## config.mk

```make
export PLATFORM = ihp-sg13g2
export DESIGN_NAME = buffer_execute
export DESIGN_NICKNAME = d
export VERILOG_FILES = /design/src/rtl/buffer_execute.sv
export SDC_FILE = /design/constraint.sdc
export NUM_CORES = 2
export LEC_CHECK = 0
export BUFFER_PORTS_ARGS = -buffer_cell sg13g2_buf_2
export CAP_MARGIN = 0
export CORE_MARGIN = 17
export CORE_UTILIZATION = 45
export DETAILED_ROUTE_END_ITERATION = 10
export HOLD_SLACK_MARGIN = 0.08
export PLACE_DENSITY = 0.73
export SETUP_SLACK_MARGIN = 0.5
export SLEW_MARGIN = 40
export SYNTH_ARGS = -nofsm -noshare
export SYNTH_HDL_FRONTEND = slang
export SYNTH_SLANG_ARGS = --single-unit
```

## constraint.sdc

```tcl
create_clock -name clk -period 4.4 [get_ports clk]
set_clock_uncertainty 0.15 [all_clocks]
set_input_delay 0.88 -clock clk [delete_from_list [all_inputs] [get_ports clk]]
set_output_delay 0.88 -clock clk [all_outputs]
set_load 0.05 [all_outputs]
```

## src/rtl/buffer_execute.sv

```systemverilog
// buffer_execute: dual-write, single-drain circular queue that sits between
// the dispatch stage and the execute stage.
//
// Ports:
//   clk, rst_n          rising-edge clock; asynchronous active-low reset
//   write1 / data1_in   enqueue the older packet of the pair
//   write2 / data2_in   enqueue the younger packet of the pair
//   buf_full            fewer than two free entries (back-pressure to dispatch)
//   data_out            registered packet issued to execute, one per cycle
//
// Up to two packets go in per cycle and one comes out per cycle, oldest
// first. The queue never stalls its output: each issued packet is held for
// exactly one cycle, and data_out is zero in any cycle that follows an empty
// queue.
module buffer_execute #(
  parameter int WIDTH = 128,
  parameter int DEPTH = 8
) (
  input  logic             clk,
  input  logic             rst_n,
  input  logic             write1,
  input  logic             write2,
  input  logic [WIDTH-1:0] data1_in,
  input  logic [WIDTH-1:0] data2_in,
  output logic             buf_full,
  output logic [WIDTH-1:0] data_out
);

  localparam int PW = $clog2(DEPTH);
  localparam int CW = PW + 1;

  logic [WIDTH-1:0] mem [DEPTH];
  logic [PW-1:0]    rd_ptr, wr_ptr, wr_idx2;
  logic [CW-1:0]    count, free;
  logic             acc1, acc2, pop;

  // Acceptance is based only on the occupancy at the start of the cycle.
  // A pop in the same cycle does not free a slot for that cycle's writes.
  assign free = CW'(DEPTH) - count;
  assign acc1 = write1 && (free >= CW'(1));
  assign acc2 = write2 && (free >= (CW'(1) + CW'(acc1)));
  assign pop  = (count != '0);

  // If write1 is dropped or idle, a lone write2 takes the head slot.
  assign wr_idx2 = wr_ptr + PW'(acc1);

  // Full means a dual write might not fit. Dispatch can therefore always
  // issue a pair whenever this signal is low.
  assign buf_full = (count >= CW'(DEPTH - 1));

  // Storage is not reset. Only the pointers and count define what is valid.
  // Writes land only in free slots, so they never alias the slot being read.
  always_ff @(posedge clk) begin
    if (acc1) mem[wr_ptr]  <= data1_in;
    if (acc2) mem[wr_idx2] <= data2_in;
  end

  always_ff @(posedge clk or negedge rst_n) begin
    if (!rst_n) begin
      rd_ptr   <= '0;
      wr_ptr   <= '0;
      count    <= '0;
      data_out <= '0;
    end else begin
      wr_ptr <= wr_ptr + PW'(acc1) + PW'(acc2);
      count  <= count - CW'(pop) + CW'(acc1) + CW'(acc2);
      if (pop) begin
        data_out <= mem[rd_ptr];
        rd_ptr   <= rd_ptr + PW'(1);
      end else begin
        data_out <= '0;
      end
    end
  end

endmodule

```

==> impl_table.tex <==
\begin{tabular}{lr}
\hline
Metric & Value \\
\hline
\multicolumn{2}{l}{\textbf{Finish}} \\
\quad Utilization after layout & 51.7\% \\
\quad Nets & 9100 \\
\quad Synthesis-to-layout area growth & 13.9\% \\
\quad Fraction of layout cells with a size suffix above 1 & 7.36\% \\
\quad Number of diodes added for antenna fixing & 0 \\
\multicolumn{2}{l}{\textbf{Clocking}} \\
\quad Clock latency on the worst-skew pair & 430 ps \\
\quad H-tree depth & 5 \\
\quad Clk sink count & 1162 \\
\quad Number of post-CTS setup repair buffers & 0 \\
\quad Hold\_buf cts & 0 \\
\quad CTS clock-pin slew for the worst setup and hold paths & 20 ps \\
\quad CTS tree & built \\
\quad Post-CTS resize count & 0 \\
\quad Root buffer cell & sg13g2\_buf\_16 \\
\quad Clock Path Buffers & 4 \\
\quad Number of buffers added by the clock tree synthesis step & 195 \\
\multicolumn{2}{l}{\textbf{Floorplan}} \\
\quad Die Footprint & 0.309 mm² \\
\quad Die Ht & 556 µm \\
\quad Number of top-level pins & 389 \\
\quad Initial core utilization & 45.4\% \\
\quad Core Footprint & 0.270 mm² \\
\quad Tap cells & 0 \\
\quad Floorplan row count & 137 \\
\quad Chip width & 556 µm \\
\multicolumn{2}{l}{\textbf{Routing}} \\
\quad Violation count after the first detailed-routing iteration & 4174 \\
\quad Highest metal layer with signal wires & Metal5 \\
\quad DR WL Metal3 & 143 mm \\
\quad TritonRoute pass-1 iters & 5 \\
\quad Total routed wire length on the Metal2 layer & 150 mm \\
\quad ANT nets after route & 0 \\
\quad Per-cell routed wire length & 35.2 µm \\
\quad Sum of routed wire length over all layers & 311 mm \\
\quad Drc violations & 0 \\
\quad Post-detailed-route via-to-cell ratio & 6.64 \\
\quad Metal4 layer wire length in the routed design & 18.1 mm \\
\quad Vias after detailed routing & 58.7k \\
\multicolumn{2}{l}{\textbf{Synthesis}} \\
\quad YS warnings & 1 \\
\quad Post-synthesis sequential element count & 1162 \\
\quad Distinct cell type count of the synthesized netlist & 31 \\
\quad Leading cell types by total area after synthesis & sg13g2\_dfrbpq\_1 (46\%), sg13g2\_nand3\_1 (11\%), sg13g2\_mux4\_1 (8.0\%), sg13g2\_o21ai\_1 (5.7\%), sg13g2\_a21o\_1 (5.3\%) \\
\quad Cell count after synthesis & 7144 \\
\quad Top flip-flop cell by instance count after synthesis & sg13g2\_dfrbpq\_1 \\
\quad Summed instance area of the synthesized netlist & 0.122 mm² \\
\quad Most frequently used cell type in the post-synthesis netlist & sg13g2\_nand3\_1 \\
\quad Mean Syn Cell Area & 17.1 µm² \\
\quad Area share of the largest cell type after synthesis & 46.5\% \\
\quad Cell type with the largest total area after synthesis & sg13g2\_dfrbpq\_1 \\
\quad Commonest cells in the netlist & sg13g2\_nand3\_1 (1540), sg13g2\_dfrbpq\_1 (1162), sg13g2\_o21ai\_1 (770) \\
\quad Post-synthesis sequential area ratio & 46.5\% \\
\multicolumn{2}{l}{\textbf{Timing}} \\
\quad Unrepaired setup endpoints after global routing & false \\
\quad Period utilisation layout & 80.2\% \\
\quad Worst slack on hold paths & 147 ps \\
\quad Final critical delay including setup and external delays & 3530 ps \\
\quad Setup TNS Final & 0 ps \\
\quad Slew Limit Headroom & 61.3\% \\
\quad Count of pins over their slew limit & 0 \\
\quad Final setup violation count & 0 \\
\quad Count of endpoints failing hold in the final timing report & 0 \\
\quad Achievable Freq & 283 MHz \\
\quad Tightest Pin Transition & 971 ps \\
\quad Pins over their fanout limit & 1 \\
\multicolumn{2}{l}{\textbf{Power and ir drop}} \\
\quad PD cells & 366 mW/mm² \\
\quad Worst vdd rail ir drop & 11200 µV \\
\quad Cell leakage power & 8970 nW \\
\multicolumn{2}{l}{\textbf{Critical path}} \\
\quad Required arrival time at the worst endpoint & 4550 ps \\
\quad Critical setup path kind & in2reg \\
\quad Crit start category & input port \\
\quad Endpoint class of the critical path & flop \\
\quad Worst endpoint data arrival time & 3680 ps \\
\quad Worst-path fanout max & 8 \\
\multicolumn{2}{l}{\textbf{Global routing}} \\
\quad Gr usage total & 12.6\% \\
\quad Overflow left after global routing & 0 \\
\quad Number of antenna violations at the first check in global routing & 0 \\
\quad First-pass GRT wire length & 459 mm \\
\quad Vias in the first global route & 58.5k \\
\quad Maximum number of pins on one net before global-route repair & 17 \\
\multicolumn{2}{l}{\textbf{Min path}} \\
\quad HP Class & reg2reg \\
\multicolumn{2}{l}{\textbf{Outcome}} \\
\quad Violated checks & max-fanout violations \\
\quad Outcome & finished, violations left \\
\multicolumn{2}{l}{\textbf{Run}} \\
\quad Max-capacitance violation count & 0 \\
\multicolumn{2}{l}{\textbf{Placed design}} \\
\quad Buffers on Ports & 388 \\
\quad Hpwl dp & 244 mm \\
\quad Last weighted congestion value of the routability-driven placer & 0.529 \\
\hline
\end{tabular}
worst max-delay path, cell delays in order:
cell and delay (ps):
sg13g2_buf_2 100, sg13g2_buf_1 170, sg13g2_nor2b_1 110, sg13g2_a221oi_1 410, sg13g2_buf_2 250, sg13g2_buf_1 210, sg13g2_nand3_1 830, sg13g2_buf_1 330
sg13g2_buf_1 200, sg13g2_nand3_1 100, sg13g2_nand3_1 90
sequential cells by signal, indices dropped and copies added, names as in the netlist:
name	flops
mem	1024
wr_ptr	3
rd_ptr	3
data_out	128
count	4
metrics by stage:
stage | power [mW] | setup WS (ps) | std cells | area [µm²]
finish | 51.0 | 869 | 8853 | 140000
global route | 53.1 | 782 | 8853 | 140000
CTS | 50.9 | 957 | 8853 | 140000
detailed placement | 40.4 | 382 | 8643 | 130000
global placement | 39.9 | 530 | 8643 | 130000
floorplan | 35.8 | 2260 | 8167 | 130000
placed cells by master (no fill, tap or decap), types with 3 or more instances in the layout:
master and n:
sg13g2_mux2_1 3, sg13g2_nand2_1 522, sg13g2_dfrbpq_1 1162, sg13g2_tiehi 1024, sg13g2_nand2b_1 134, sg13g2_mux4_1 256, sg13g2_nor2b_1 263, sg13g2_buf_16 210
sg13g2_a21o_1 514, sg13g2_buf_4 7, sg13g2_buf_1 1061, sg13g2_inv_1 261, sg13g2_buf_2 429, sg13g2_o21ai_1 770, sg13g2_nand3_1 1540, sg13g2_nor2_1 5
sg13g2_nand3b_1 129, sg13g2_a22oi_1 261, sg13g2_and3_1 129, sg13g2_and2_1 13, sg13g2_xnor2_1 10, sg13g2_a21oi_1 137
cell families (layout without fill, tap and decap cells):
| family | Yosys count | after routing | share of synthesized area, % |
|---|---|---|---|
| other | 1 | 1024 | 0.00593 |
| flip-flops | 1162 | 1162 | 46.5 |
| XOR/XNOR | 10 | 10 | 0.119 |
| AO/OA/AOI/OAI | 1687 | 1687 | 14.4 |
| multiplexers | 259 | 259 | 8.01 |
| AND/OR/NAND/NOR | 2741 | 2741 | 20.3 |
| buffers and inverters | 1284 | 1970 | 10.7 |
layout make-up:
type	count	area, µm²
fillers	15000	130000
flip-flops and latches	1162	56900
multi-input cells	4697	52500
repair buffers	1499	11700
clock buffers	210	9530
tie cells	1024	7430
inverters	261	1420
final timing paths:
path	start	endpoint	slack, ps	cells after the start
max in group asynchronous	rst_n	data_out[104]$_DFF_PN0_	2560	4
setup reg to reg	count[2]$_DFF_PN0_	mem[4][44]$_DFFE_PP_	1180	10
min in group asynchronous	rst_n	data_out[55]$_DFF_PN0_	690	1
setup / recovery	write1	mem[4][44]$_DFFE_PP_	870	11
hold / removal	mem[1][94]$_DFFE_PP_	mem[1][94]$_DFFE_PP_	150	2
hold reg to reg	mem[1][94]$_DFFE_PP_	mem[1][94]$_DFFE_PP_	150	2
routing by layer:
layer | GRT usage (%) | up-vias
Metal1 | - | 28700
Metal2 | 29.5 | 27300
Metal3 | 20.9 | 2678
Metal4 | 0.664 | 40
Metal5 | 0.0119 | -
power by group:
part           internal (mW)  total (mW)  switching [mW]
registers               21.2        23.0            1.73
logic                   7.68        17.6            9.94
clock network           6.94        10.4            3.47
Note: power is estimated with default switching activity, not from simulation.
